`config.mk`:
```
export PLATFORM = ihp-sg13g2
export DESIGN_NAME = i_format_encoder_loader
export DESIGN_NICKNAME = d
export VERILOG_FILES = /design/src/rtl/i_format_encoder_loader.sv
export SDC_FILE = /design/constraint.sdc
export NUM_CORES = 1
export LEC_CHECK = 0
export ABC_CLOCK_PERIOD_IN_PS = 1200
export BUFFER_PORTS_ARGS = -buffer_cell sg13g2_buf_2
export CAP_MARGIN = 20
export CORE_ASPECT_RATIO = 0.5
export CORE_MARGIN = 24
export CORE_UTILIZATION = 48
export CTS_CLUSTER_DIAMETER = 40
export DETAILED_ROUTE_END_ITERATION = 10
export PLACE_DENSITY = 0.88
export SLEW_MARGIN = 30
export SYNTH_ARGS = -nofsm -noshare
export SYNTH_HDL_FRONTEND = slang
export SYNTH_SLANG_ARGS = --single-unit
```
`constraint.sdc`:
```
create_clock -name clock -period 1.2 [get_ports clock]
set_input_delay 0.24 -clock clock [delete_from_list [all_inputs] [get_ports clock]]
set_output_delay 0.24 -clock clock [all_outputs]
set_load 0.02 [all_outputs]
```
`src/rtl/i_format_encoder_loader.sv`:
```
// Encodes LEGv8 I-format requests (op, Rd, Rn, imm) into 32-bit instruction words
// and writes them sequentially into instruction RAM for the boot/test loader.
module i_format_encoder_loader #(
  parameter int unsigned           ADDR_WIDTH = 64,
  parameter logic [ADDR_WIDTH-1:0] BASE_ADDR  = '0,
  parameter int unsigned           DEPTH      = 256
) (
  input  logic                  clock,
  input  logic                  reset_n,
  input  logic                  clear,
  input  logic                  in_valid,
  output logic                  in_ready,
  input  logic [2:0]            op,
  input  logic [4:0]            rd,
  input  logic [4:0]            rn,
  input  logic [63:0]           k,
  output logic                  mem_write,
  output logic [ADDR_WIDTH-1:0] mem_addr,
  output logic [31:0]           mem_data,
  output logic [15:0]           count,
  output logic                  full,
  output logic                  err
);

  localparam int unsigned CNT_W = 16;
  localparam int unsigned IMM_W = 12;

  typedef enum logic [1:0] {
    S_IDLE   = 2'd0,
    S_ENCODE = 2'd1,
    S_WRITE  = 2'd2,
    S_FULL   = 2'd3
  } state_t;

  state_t                  r_state;
  state_t                  w_next;
  logic                    r_in_ready;
  logic                    r_wr;
  logic                    r_full;
  logic [2:0]              r_op;
  logic [4:0]              r_rd;
  logic [4:0]              r_rn;
  logic [IMM_W-1:0]        r_imm;
  logic                    r_k_oor;
  logic [ADDR_WIDTH-1:0]   r_mem_addr;
  logic [31:0]             r_mem_data;
  logic [CNT_W-1:0]        r_count;
  logic                    r_err;
  logic                    w_accept;
  logic [CNT_W-1:0]        w_count_inc;
  logic                    w_last;

  // 10-bit opcode field for each of the eight I-format operations
  function automatic logic [9:0] opc(input logic [2:0] o);
    case (o)
      3'd0:    opc = 10'h244;
      3'd1:    opc = 10'h2C4;
      3'd2:    opc = 10'h344;
      3'd3:    opc = 10'h3C4;
      3'd4:    opc = 10'h248;
      3'd5:    opc = 10'h3C8;
      3'd6:    opc = 10'h2C8;
      default: opc = 10'h348;
    endcase
  endfunction

  assign w_accept    = in_valid & r_in_ready & ~clear;
  assign w_count_inc = r_count + CNT_W'(1);
  assign w_last      = (w_count_inc == CNT_W'(DEPTH));

  always_ff @(posedge clock or negedge reset_n) begin
    if (!reset_n) r_state <= S_IDLE;
    else          r_state <= w_next;
  end

  always_comb begin
    w_next = r_state;
    case (r_state)
      S_IDLE:   if (w_accept) w_next = S_ENCODE;
      S_ENCODE: w_next = r_k_oor ? S_IDLE : S_WRITE;
      S_WRITE:  w_next = w_last ? S_FULL : S_IDLE;
      S_FULL:   w_next = S_FULL;
      default:  w_next = S_IDLE;
    endcase
    if (clear) w_next = S_IDLE;
  end

  // State-decoded outputs, registered from the next state so they track r_state
  always_ff @(posedge clock or negedge reset_n) begin
    if (!reset_n) begin
      r_in_ready <= 1'b0;
      r_wr       <= 1'b0;
      r_full     <= 1'b0;
    end else begin
      r_in_ready <= (w_next == S_IDLE);
      r_wr       <= (w_next == S_WRITE);
      r_full     <= (w_next == S_FULL);
    end
  end

  // Request hold register; only the out-of-range verdict of the upper immediate bits is kept
  always_ff @(posedge clock or negedge reset_n) begin
    if (!reset_n) begin
      r_op    <= '0;
      r_rd    <= '0;
      r_rn    <= '0;
      r_imm   <= '0;
      r_k_oor <= 1'b0;
    end else if (w_accept) begin
      r_op    <= op;
      r_rd    <= rd;
      r_rn    <= rn;
      r_imm   <= k[IMM_W-1:0];
      r_k_oor <= |k[63:IMM_W];
    end
  end

  always_ff @(posedge clock or negedge reset_n) begin
    if (!reset_n) begin
      r_mem_addr <= '0;
      r_mem_data <= '0;
    end else if (r_state == S_ENCODE && !clear && !r_k_oor) begin
      r_mem_data <= {opc(r_op), r_imm, r_rn, r_rd};
      r_mem_addr <= BASE_ADDR + ADDR_WIDTH'({r_count, 2'b00});
    end
  end

  always_ff @(posedge clock or negedge reset_n) begin
    if (!reset_n) begin
      r_count <= '0;
      r_err   <= 1'b0;
    end else if (clear) begin
      r_count <= '0;
      r_err   <= 1'b0;
    end else begin
      if (r_state == S_WRITE)              r_count <= w_count_inc;
      if (r_state == S_ENCODE && r_k_oor)  r_err   <= 1'b1;
    end
  end

  // clear aborts an in-flight write within the same cycle
  assign mem_write = r_wr & ~clear;
  assign in_ready  = r_in_ready;
  assign full      = r_full;
  assign mem_addr  = r_mem_addr;
  assign mem_data  = r_mem_data;
  assign count     = r_count;
  assign err       = r_err;

endmodule

```
## After elaboration in Yosys (flattened, before gate mapping)

Cells that the tools add are included.

- Register bits: 96
- Output and inout bits: 116

- Multiplexer cells: 10
- Add/subtract/negate cells: 1
- Bitwise operators: 4
- Reduce and logical (&&, ||, !) cells: 11
- Equal/unequal tests: 12

Operators by type and width:

| kind | count |
|---|---|
| 9-bit one-hot mux with 7 select lines | 1 |
| 52-bit OR reduction | 1 |
| 16-bit two-way mux | 2 |
| 16-bit by 1-bit adder with 16-bit output (second input constant) | 1 |
| 16-bit by 9-bit == test with 1-bit output (second input constant) | 1 |
| 3-bit == test (second input constant) | 3 |
| 2-bit == test (second input constant) | 4 |
| 2-bit two-way mux | 4 |
| 2-bit one-hot mux with 4 select lines | 1 |
| 3-bit by 2-bit == test with 1-bit output (second input constant) | 2 |
| 2-bit logical NOT | 2 |
| 2-bit nonzero test | 2 |
| 1-bit bitwise AND | 3 |
| 3-bit by 1-bit == test with 1-bit output (second input constant) | 1 |
| 1-bit logical AND | 3 |
| 3-bit logical NOT | 1 |
| 2-bit by 1-bit == test with 1-bit output (second input constant) | 1 |
| 1-bit logical NOT | 2 |
| 1-bit two-way mux | 2 |
| 1-bit NOT | 1 |

## Depth between registers and ports, before layout

Gate-level depths: netlist of run 1.

- Depth after elaboration: 6
- Gate-level depth with buffers: 6
- Depth with buffers taken out: 5

## Worst setup path after synthesis of run 1

No wires, ideal clock.

- Kind: reg2reg
- Start: register r_count[4], in the netlist count[4]
- End: register r_count[13], in the netlist count[13]
- Setup time: 0.122 ns
- Period minus slack after synthesis: 1.139 ns
- Arrival: 1.017 ns
- Required time: 1.078 ns
- Slack: 0.061 ns
- Path buffers: 0
- Cell stages (with the launch flop): 5
- Cells stage by stage: dfrbpq_1 > and4_1 > nand4_1 > nor3_1 > mux2_1

- Longest elaborated chain between the ends: 3

RTL lines:

| item | line | RTL |
|---|---|---|
| from (decl) | 47 | `logic [CNT_W-1:0] r_count;` |
| from (signal assigned) | 136 | `if (r_state == S_WRITE) r_count <= w_count_inc;` |
| 16-bit by 1-bit adder with 16-bit output | 68 | `assign w_count_inc = r_count + CNT_W'(1);` |
| 16-bit two-way mux | 136 |  |
| 16-bit two-way mux | 132 | `end else if (clear) begin` |

Every way passes these cells. The select of a mux whose other input is x is not followed.
A chain may end at the register's enable or synchronous reset.

## Final worst setup path of run 1

- Start: register r_count[6], in the netlist count[6]
- End: register r_count[14], in the netlist count[14]

The elaborated chain is that of the path after synthesis.

==> results of run 1 <==
## metrics by stage
stage | cells | power [mW] | hold WS [ns] | utilization
2_1_floorplan | 400 | 4.57 | 0.285 | -
3_3_place_gp | 524 | 4.71 | 0.272 | 0.615
3_5_place_dp | 524 | 4.73 | 0.281 | 0.615
4_1_cts | 546 | 7.65 | 0.119 | 0.669
5_1_grt | 546 | 7.81 | 0.112 | 0.669
6_report | 546 | 7.62 | 0.139 | 0.669
## per-layer routing
metal | track usage | share of wire | up-vias
Metal4 | 0.00240 | 0.026 | 0
Metal1 | - | - | 1574
Metal3 | 0.103 | 0.37 | 54
Metal5 | 0 | 0 | -
Metal2 | 0.221 | 0.60 | 1473
## power by group through the flow
stage / Clock (mW) / Combinational, mW / Sequential, mW
2_1_floorplan: 0 / 0.224 / 4.35
3_3_place_gp: 0 / 0.348 / 4.37
3_5_place_dp: 0 / 0.362 / 4.37
4_1_cts: 2.95 / 0.366 / 4.33
5_1_grt: 3.05 / 0.411 / 4.34
6_report: 2.91 / 0.378 / 4.33
## cells in the mapped netlist
library cell | number | area, sq um
nor4_1 | 18 | 196
mux2_1 | 64 | 1160
nand3_1 | 4 | 36.3
or4_1 | 2 | 29.0
xnor2_1 | 6 | 87.1
nor2b_2 | 1 | 12.7
nor2_1 | 23 | 167
or3_2 | 1 | 14.5
nor3_1 | 5 | 45.4
a21oi_1 | 6 | 54.4
and3_1 | 1 | 12.7
buf_2 | 3 | 27.2
o21ai_1 | 10 | 90.7
buf_1 | 61 | 443
or3_1 | 1 | 12.7
nand2_1 | 14 | 102
a22oi_1 | 1 | 10.8
nor2b_1 | 5 | 45.4
xor2_1 | 7 | 102
nor4_2 | 1 | 21.8
nand2b_1 | 4 | 36.3
nand3b_1 | 1 | 12.7
a21o_1 | 1 | 12.7
inv_1 | 6 | 32.7
and4_1 | 1 | 14.5
tielo | 1 | 7.26
and2_1 | 1 | 9.07
nand4_1 | 9 | 98.0
dfrbpq_1 | 91 | 4460
## worst paths after layout
check,start,endpoint,slack [ns],depth (start not counted)
setup / recovery,count[6]$_DFFE_PN0P_,count[14]$_DFFE_PN0P_,0.07,5
hold / removal,rn[0],r_rn[0]$_DFFE_PN0P_,0.14,2
setup reg to reg,count[6]$_DFFE_PN0P_,count[14]$_DFFE_PN0P_,0.07,5
hold reg to reg,err$_DFFE_PN0P_,err$_DFFE_PN0P_,0.30,2
max in group asynchronous,reset_n,mem_addr[8]$_DFFE_PN0P_,0.57,3
min in group asynchronous,reset_n,r_op[0]$_DFFE_PN0P_,0.23,1
## area by class of cell
class                   instances  share of cell area
tie cells                      52              0.0388
inverters                       6             0.00336
clock inverters                 5             0.00280
flip-flops and latches         91               0.459
clock buffers                  17              0.0771
repair buffers                188               0.174
multi-input cells             187               0.245
## flip-flops by register name (all words and copies together), names as in the netlist, 2 cells and up
register / count
mem_data: 27
count: 16
mem_addr: 16
r_imm: 12
r_rd: 5
r_rn: 5
r_op: 3
r_state: 2
## logic make-up after synthesis
family | Yosys count
xor gates and xnor gates | 13
and+or+nand+nor | 92
muxes | 64
buffers and inverters | 70
DFF | 91
other | 1
AOI/OAI and AO/OA | 18
==> flow_metrics.tcl, run 1 <==
set metrics [dict create \
    dieArea_sq_um 30200 \
    route.metal3.wl_mm 6.66 \
    wl_metal2_mm 10.9 \
    fill_cells 612 \
    area_delta_synth_final_pct 32.2 \
    syn_area_sq_um 7350 \
    drt_iter0_drc 151 \
    grt_pass1_vias 3305 \
    cp.required_ns 1.38 \
    rsz0062_at_grt "false" \
    seq_area_sq_um 4460 \
    ant_nets 0 \
    cts_tree "done" \
    drcViolationCount 0 \
    grt_first_pass_wirelength_mm 25.6 \
    grt-ovfl-total 0 \
    min_period_ns 1.13 \
    mostFrequentLayoutCell "buf_2" \
    p_seq_frac 0.569 \
    synthSimpleGateAreaFrac 0.118 \
    critPathMaxFanout 5 \
    final-hold-violation-count 0 \
    fp.dieH_um 136 \
    cp_num_buf_inv 1 \
    max_freq_mhz 884 \
    end_kind "register" \
    final_cell_mix "buf_2, dfrbpq_1, mux2_1" \
    taps 0 \
    path_clk_slew_ns 0.03 \
    die_w_um 223 \
    p_leak_nw 388 \
    finalCritPeriodShare 0.942 \
    drv_fanout 1 \
    core_area_sq_um 14500 \
    avgSynthCellArea_sq_um 21.1 \
    finalNetCount 624 \
    rows 22 \
    p_comb_frac 0.050 \
    swShare 0.152 \
    synth_compound_area_frac 0.0229 \
    fin_area_sq_um 9720 \
    grt.total_usage 0.0780 \
    drive_gt1_frac 0.319 \
    layout_setup_ws_ns 0.0693 \
    port_buffers 144 \
    clock_latency_ns 0.29 \
    slew_headroom 0.904 \
    cts_sinks 91 \
    multi_input_area_sq_um 2380 \
    synth_xor_area_frac 0.0257 \
    ctsLongestPathBuffers 2 \
    cts_inserted_buffers 17 \
    clockRootBuffer "buf_8" \
    switchingPower_mw 1.16 \
    place_ws_ns 0.0302 \
    ir_worst_vdd_uv 8420 \
    wl_metal4_um 467 \
    finalMaxSlewViolations 0 \
    pwr-share-clk 0.382 \
    dp.final_hpwl_mm 14.7 \
    dr_total_vias 3101 \
    holdBufCountCts 0 \
    cts_setup_buffers 0 \
    setup_violations 0 \
    fin_worst_skew_ns 0.00524 \
    power_density_nw_per_um2 784 \
    start_util 0.506 \
    violations "max-fanout violations" \
    antenna_found_initial 0 \
    cp_slowest_stage_delay_ns 0.23 \
    drv_cap 0 \
    p_int_mw 6.46 \
    worst_pin_slew_ns 0.240 \
    ctsResizeCount 0 \
    cp_data_arrival_time_ns 1.31 \
    hp-class "in2reg" \
    wirelength_mm 18.0 \
    yosysWarnings 1 \
    gp_congestion 0.582 \
    htreeDepth 4 \
    synth_mux_area_frac 0.158 \
    path_cells "and4_1, nand4_1, buf_1, nor3_1, mux2_1" \
    dpl-instance-area_sq_um 8940 \
    synth_seq_cells 91 \
    dr.pass1.iters 4 \
    crit_type "reg2reg" \
    worstSetupStartpointType "register" \
    synth_seq_area_share 0.606 \
    status "finished with violations" \
    cpLargestDelayFamily "simple AND/OR/NAND/NOR gates" \
    syn_inst 349 \
    grt_max_degree 17 \
    critical_path.slowest_cell "dfrbpq_1" \
    io_pins 197 \
    synth_comb_area_leader "multiplexers" \
    netlist-cell-type-count 29 \
    avgRoutedWirePerCell_um 32.9 \
    antennaDiodeCount 0 \
    vias_per_cell 5.68 \
    tns_ns 0 \
]
Power figures use the tool's default switching activity.
==> run 2: changes to the inputs <==
--- a/config.mk
+++ b/config.mk
@@ -7,13 +7,13 @@
 export LEC_CHECK = 0
 export ABC_CLOCK_PERIOD_IN_PS = 1200
 export BUFFER_PORTS_ARGS = -buffer_cell sg13g2_buf_2
-export CAP_MARGIN = 20
 export CORE_ASPECT_RATIO = 0.5
 export CORE_MARGIN = 24
 export CORE_UTILIZATION = 48
 export CTS_CLUSTER_DIAMETER = 40
 export DETAILED_ROUTE_END_ITERATION = 10
 export PLACE_DENSITY = 0.88
+export SETUP_SLACK_MARGIN = 0.5
 export SLEW_MARGIN = 30
 export SYNTH_ARGS = -nofsm -noshare
 export SYNTH_HDL_FRONTEND = slang
==> run 2 against run 1 <==
  * The flow finishes with violations (max-fanout violations, negative setup slack)
  * Final area up 30%
  * Combinational power grew 25%
  * Final cell count is 22% higher
  * Core utilization increased by 20 points
  * Critical path depth stayed put
  * Setup slack got worse by 0.094 ns
  * Global-route usage grew 2.8 points
  * Worst hold slack worse by 0.024 ns
  * Power grew 4.8%
  * Highest routed layer is now Metal5
  * Maximum frequency decreased by 7.6%
  * Via count is 40% higher
==> flow_metrics.tcl, run 2 (synthesized netlist as in run 1, its figures left out) <==
set metrics [dict create \
    port_buffers 144 \
    max_freq_mhz 817 \
    ant_nets 0 \
    taps 0 \
    ir_worst_vdd_uv 8460 \
    worstSetupStartpointType "register" \
    drv_fanout 1 \
    drt_iter0_drc 495 \
    final_cell_mix "buf_1, buf_2, buf_8" \
    drcViolationCount 0 \
    fp.dieH_um 136 \
    wirelength_mm 29.4 \
    fin_worst_skew_ns 0.0130 \
    layout_setup_ws_ns -0.0243 \
    end_kind "register" \
    dieArea_sq_um 30200 \
    critical_path.slowest_cell "dfrbpq_2" \
    cp_data_arrival_time_ns 1.37 \
    crit_type "reg2reg" \
    dr.pass1.iters 5 \
    antennaDiodeCount 0 \
    fill_cells 335 \
    ctsLongestPathBuffers 2 \
    p_comb_frac 0.059 \
    cp_num_buf_inv 1 \
    tns_ns -0.0243 \
    finalMaxSlewViolations 0 \
    finalNetCount 735 \
    place_ws_ns 0.0538 \
    clock_latency_ns 0.30 \
    cp.required_ns 1.35 \
    violations "max-fanout violations, negative setup slack" \
    vias_per_cell 6.51 \
    start_util 0.506 \
    final-hold-violation-count 0 \
    p_leak_nw 300 \
    cts_inserted_buffers 17 \
    io_pins 197 \
    worst_pin_slew_ns 0.268 \
    core_area_sq_um 14500 \
    power_density_nw_per_um2 633 \
    clockRootBuffer "buf_8" \
    grt-ovfl-total 0 \
    mostFrequentLayoutCell "buf_1" \
    drv_cap 0 \
    path_clk_slew_ns 0.03 \
    p_int_mw 6.59 \
    rows 22 \
    grt_max_degree 17 \
    cpLargestDelayFamily "simple AND/OR/NAND/NOR gates" \
    setup_violations 1 \
    cts_tree "done" \
    path_cells "nand4_1, buf_2, or4_1, a21o_1, o21ai_1" \
    drive_gt1_frac 0.478 \
    switchingPower_mw 1.40 \
    holdBufCountCts 0 \
    grt.total_usage 0.106 \
    finalCritPeriodShare 1.02 \
    hp-class "in2reg" \
    dr_total_vias 4329 \
    gp_congestion 0.622 \
    cp_slowest_stage_delay_ns 0.22 \
    status "finished with violations" \
    p_seq_frac 0.546 \
    dp.final_hpwl_mm 14.6 \
    largest_reg_flops 27 \
    cts_sinks 91 \
    pwr-share-clk 0.395 \
    grt_first_pass_wirelength_mm 34.2 \
    antenna_found_initial 0 \
    grt_pass1_vias 4132 \
    htreeDepth 4 \
    area_delta_synth_final_pct 71.7 \
    min_period_ns 1.22 \
    die_w_um 223 \
    slew_headroom 0.893 \
    avgRoutedWirePerCell_um 44.2 \
    swShare 0.176 \
    rsz0062_at_grt "true" \
    critPathMaxFanout 5 \
    r2r_setup_slack_ns -0.02 \
]
[run 2: changes by cell type in the layout (fill, tap and decap cells not counted), moves of 14 or more]
| cell | before | now |
|---|---|---|
| dfrbpq_2 | 0 | 66 |
| buf_16 | 16 | 30 |
| buf_2 | 149 | 101 |
| buf_8 | 3 | 82 |
| dfrbpq_1 | 91 | 25 |
| buf_1 | 34 | 105 |
[run 2: through the flow]
| stage | util | total power, mW | instance area, sq um | cells | hold slack (ns) |
|---|---|---|---|---|---|
| after detailed placement | 0.618 | 4.73 | 8970 | 521 | 0.276 |
| after floorplan | - | 4.61 | 8080 | 400 | 0.296 |
| after CTS | 0.830 | 7.77 | 12100 | 634 | 0.109 |
| final | 0.869 | 7.99 | 12600 | 665 | 0.115 |
| after global placement | 0.618 | 4.71 | 8970 | 521 | 0.271 |
| after global routing | 0.869 | 8.13 | 12600 | 665 | 0.0666 |
[run 2: power groups by stage]
| stage | registers, mW | clock network (mW) | logic [mW] |
|---|---|---|---|
| 2_1_floorplan | 4.35 | 0 | 0.254 |
| 3_3_place_gp | 4.36 | 0 | 0.346 |
| 3_5_place_dp | 4.37 | 0 | 0.357 |
| 4_1_cts | 4.34 | 3.03 | 0.400 |
| 5_1_grt | 4.37 | 3.26 | 0.498 |
| 6_report | 4.36 | 3.16 | 0.471 |
[run 2: cell type report]
class / instances / area [sq um] / area share
Timing Repair Buffer: 299 / 4250 / 0.337
Sequential cell: 91 / 4580 / 0.363
Clock inverter: 5 / 27.2 / 0.00216
Multi-Input combinational cell: 187 / 2530 / 0.201
Inverter: 6 / 45.4 / 0.00359
Tie cell: 52 / 377 / 0.0299
Clock buffer: 25 / 807 / 0.0640
[run 2: final timing paths]
| kind | from | to | cells after the start |
|---|---|---|---|
| worst max-delay path | count[9]$_DFFE_PN0P_ | r_state[0]$_DFF_PN0_ | 5 |
| worst min-delay path | clear | err$_DFFE_PN0P_ | 2 |
| worst max register to register | count[9]$_DFFE_PN0P_ | r_state[0]$_DFF_PN0_ | 5 |
| worst min register to register | r_imm[4]$_DFFE_PN0P_ | mem_data[14]$_DFFE_PN0P_ | 1 |
| max in group asynchronous | reset_n | r_rn[1]$_DFFE_PN0P_ | 3 |
| min in group asynchronous | reset_n | r_rn[2]$_DFFE_PN0P_ | 2 |
[run 2: routing by layer]
metal   routed length, um  up-vias  track usage
Metal1                  -     1810            -
Metal2              15500     2195        0.286
Metal3              11100      320        0.147
Metal4               2770        4      0.00780
Metal5                 17        -            0
[run 2: timing repair]
item	4_1_cts	5_1_grt
resized for setup	191	42
setup endpoints to repair	153	155
cloned	0	0
setup buffers	83	31
pin swaps	18	20
==> run 3: changes to the inputs <==
--- a/config.mk
+++ b/config.mk
@@ -5,14 +5,14 @@
 export SDC_FILE = /design/constraint.sdc
 export NUM_CORES = 1
 export LEC_CHECK = 0
-export ABC_CLOCK_PERIOD_IN_PS = 1200
+export ABC_CLOCK_PERIOD_IN_PS = 1550
 export BUFFER_PORTS_ARGS = -buffer_cell sg13g2_buf_2
-export CORE_ASPECT_RATIO = 0.5
+export CORE_ASPECT_RATIO = 0.7
 export CORE_MARGIN = 24
-export CORE_UTILIZATION = 48
+export CORE_UTILIZATION = 50
 export CTS_CLUSTER_DIAMETER = 40
 export DETAILED_ROUTE_END_ITERATION = 10
-export PLACE_DENSITY = 0.88
+export PLACE_DENSITY = 0.91
 export SETUP_SLACK_MARGIN = 0.5
 export SLEW_MARGIN = 30
 export SYNTH_ARGS = -nofsm -noshare
==> constraint.sdc (replaced) <==
create_clock -name clock -period 1.55 [get_ports clock]
set_input_delay 0.31 -clock clock [delete_from_list [all_inputs] [get_ports clock]]
set_output_delay 0.31 -clock clock [all_outputs]
set_load 0.02 [all_outputs]
==> run 3 against run 2 <==
  * The run ends with max-fanout violations unresolved
  * Worst hold slack gained 0.047 ns
  * Core utilization shrank 16 points
  * Final area shrank 21%
  * Largest cell class unchanged
  * Non-clock buffer count shrank 93
==> flow_metrics.tcl, run 3 (synthesized netlist as in run 1, its figures left out) <==
set metrics [dict create \
    status "finished with violations" \
    violations "max-fanout violations" \
    drcViolationCount 0 \
    antennaDiodeCount 0 \
    grt-ovfl-total 0 \
    io_pins 197 \
    ctsLongestPathBuffers 2 \
    drive_gt1_frac 0.352 \
    finalMaxSlewViolations 0 \
    worstReg2RegStart "count[1]$_DFFE_PN0P_" \
    cpMostUsedCell "a21oi_1" \
    port_buffers 144 \
    grt_pass1_vias 3410 \
    clockRootBuffer "buf_8" \
    drv_cap 0 \
    cp.required_ns 1.71 \
    drv_fanout 1 \
    end_kind "register" \
    path_clk_slew_ns 0.03 \
    gp_congestion 0.637 \
    htreeDepth 4 \
    finalCritPeriodShare 0.702 \
    wl_metal4_um 664 \
    mostFrequentLayoutCell "buf_2" \
    min_period_ns 1.09 \
    worst_pin_slew_ns 0.234 \
    cpLargestDelayFamily "simple AND/OR/NAND/NOR gates" \
    avgRoutedWirePerCell_um 32.6 \
    hp-start "clear" \
    antenna_found_initial 0 \
    dr_total_vias 3225 \
    ir_worst_vdd_uv 26000 \
    critPathMaxFanout 6 \
    cp_data_arrival_time_ns 1.25 \
    cts_tree "done" \
    core_area_sq_um 14200 \
    top_layer_used "Metal5" \
    dp.final_hpwl_mm 14.5 \
    path_cells "and3_2, nand4_1, buf_1, a21oi_1, a21oi_1" \
    grt.total_usage 0.0835 \
    vias_per_cell 5.62 \
    finalNetCount 642 \
    fin_worst_skew_ns 0.00587 \
    final_util 0.705 \
    dieArea_sq_um 28800 \
    critical_path.slowest_cell "dfrbpq_2" \
    final_cell_mix "buf_2, dfrbpq_1, mux2_1" \
    ant_nets 0 \
    p_leak_nw 349 \
    grt_max_degree 17 \
    r2r_setup_slack_ns 0.46 \
    taps 0 \
    drt_iter0_drc 220 \
    setup_violations 0 \
    max_freq_mhz 919 \
    area_delta_synth_final_pct 36.1 \
    cp_num_buf_inv 1 \
    rsz0062_at_grt "true" \
    worstSetupStartpointType "register" \
    fill_cells 591 \
    wl_metal2_mm 8.88 \
    power_density_nw_per_um2 600 \
    holdBufCountCts 0 \
    reg2reg_to "in_ready$_DFF_PN0_" \
    cts_inserted_buffers 17 \
    grt_first_pass_wirelength_mm 26.5 \
    final-hold-violation-count 0 \
    die_w_um 193 \
    route.metal3.wl_mm 9.18 \
    fin_hold_ws_ns 0.162 \
    hold_end "err$_DFFE_PN0P_" \
    crit_type "reg2reg" \
    reg2regPathDepth 5 \
    largest_reg_flops 27 \
    tns_ns 0 \
    wirelength_mm 18.7 \
    slew_headroom 0.907 \
    hp-class "in2reg" \
    fp.dieH_um 149 \
    cts_sinks 91 \
    rows 26 \
    dr.pass1.iters 4 \
    cp_slowest_stage_delay_ns 0.24 \
    start_util 0.518 \
    clock_latency_ns 0.29 \
    whs_path_depth 2 \
]
## run 3: how the worst max path moves through the flow
stage	slack [ns]	end	cells after the start	from
6_report	0.46	in_ready$_DFF_PN0_	5	count[1]$_DFFE_PN0P_
5_1_grt	0.39	count[11]$_DFFE_PN0P_	5	count[8]$_DFFE_PN0P_
4_1_cts	0.49	count[15]$_DFFE_PN0P_	5	count[6]$_DFFE_PN0P_
3_5_place_dp	0.33	mem_data[16]$_DFFE_PN0P_	6	clear
3_3_place_gp	0.36	mem_data[21]$_DFFE_PN0P_	6	clear
2_1_floorplan	0.46	count[13]$_DFFE_PN0P_	4	count[5]$_DFFE_PN0P_
## run 3: final cells by class
cell class              count  area (sq um)  area share
inverters                   6          32.7     0.00326
tie cells                  52           377      0.0377
flip-flops and latches     91          4480       0.448
clock inverters             5          27.2     0.00272
clock buffers              27           822      0.0821
multi-input cells         187          2410       0.241
repair buffers            206          1860       0.185
## run 3: stage by stage
stage          instances  cell area (sq um)  worst slack [ns]  total power, mW
4_1_cts              560               9810             0.487             6.02
6_report             574              10000             0.462             6.01
2_1_floorplan        400               7740             0.456             3.54
3_3_place_gp         515               8850             0.363             3.65
3_5_place_dp         515               8850             0.328             3.66
5_1_grt              574              10000             0.394             6.16
## run 3: report_power, final
part           switching, mW  internal [mW]
Sequential            0.0462           3.31
Combinational          0.156          0.138
Clock                  0.735           1.62
Total                  0.937           5.07
## run 3: metal layers
layer | vias up | track usage
Metal1 | 1627 | -
Metal2 | 1509 | 0.193
Metal3 | 87 | 0.146
Metal4 | 2 | 0
Metal5 | - | 0
## run 3: what timing repair did
action,in CTS,in global routing
gates resized for setup,1,20
endpoints found under the setup margin,7,40
pin swaps,3,10
setup buffers,13,14
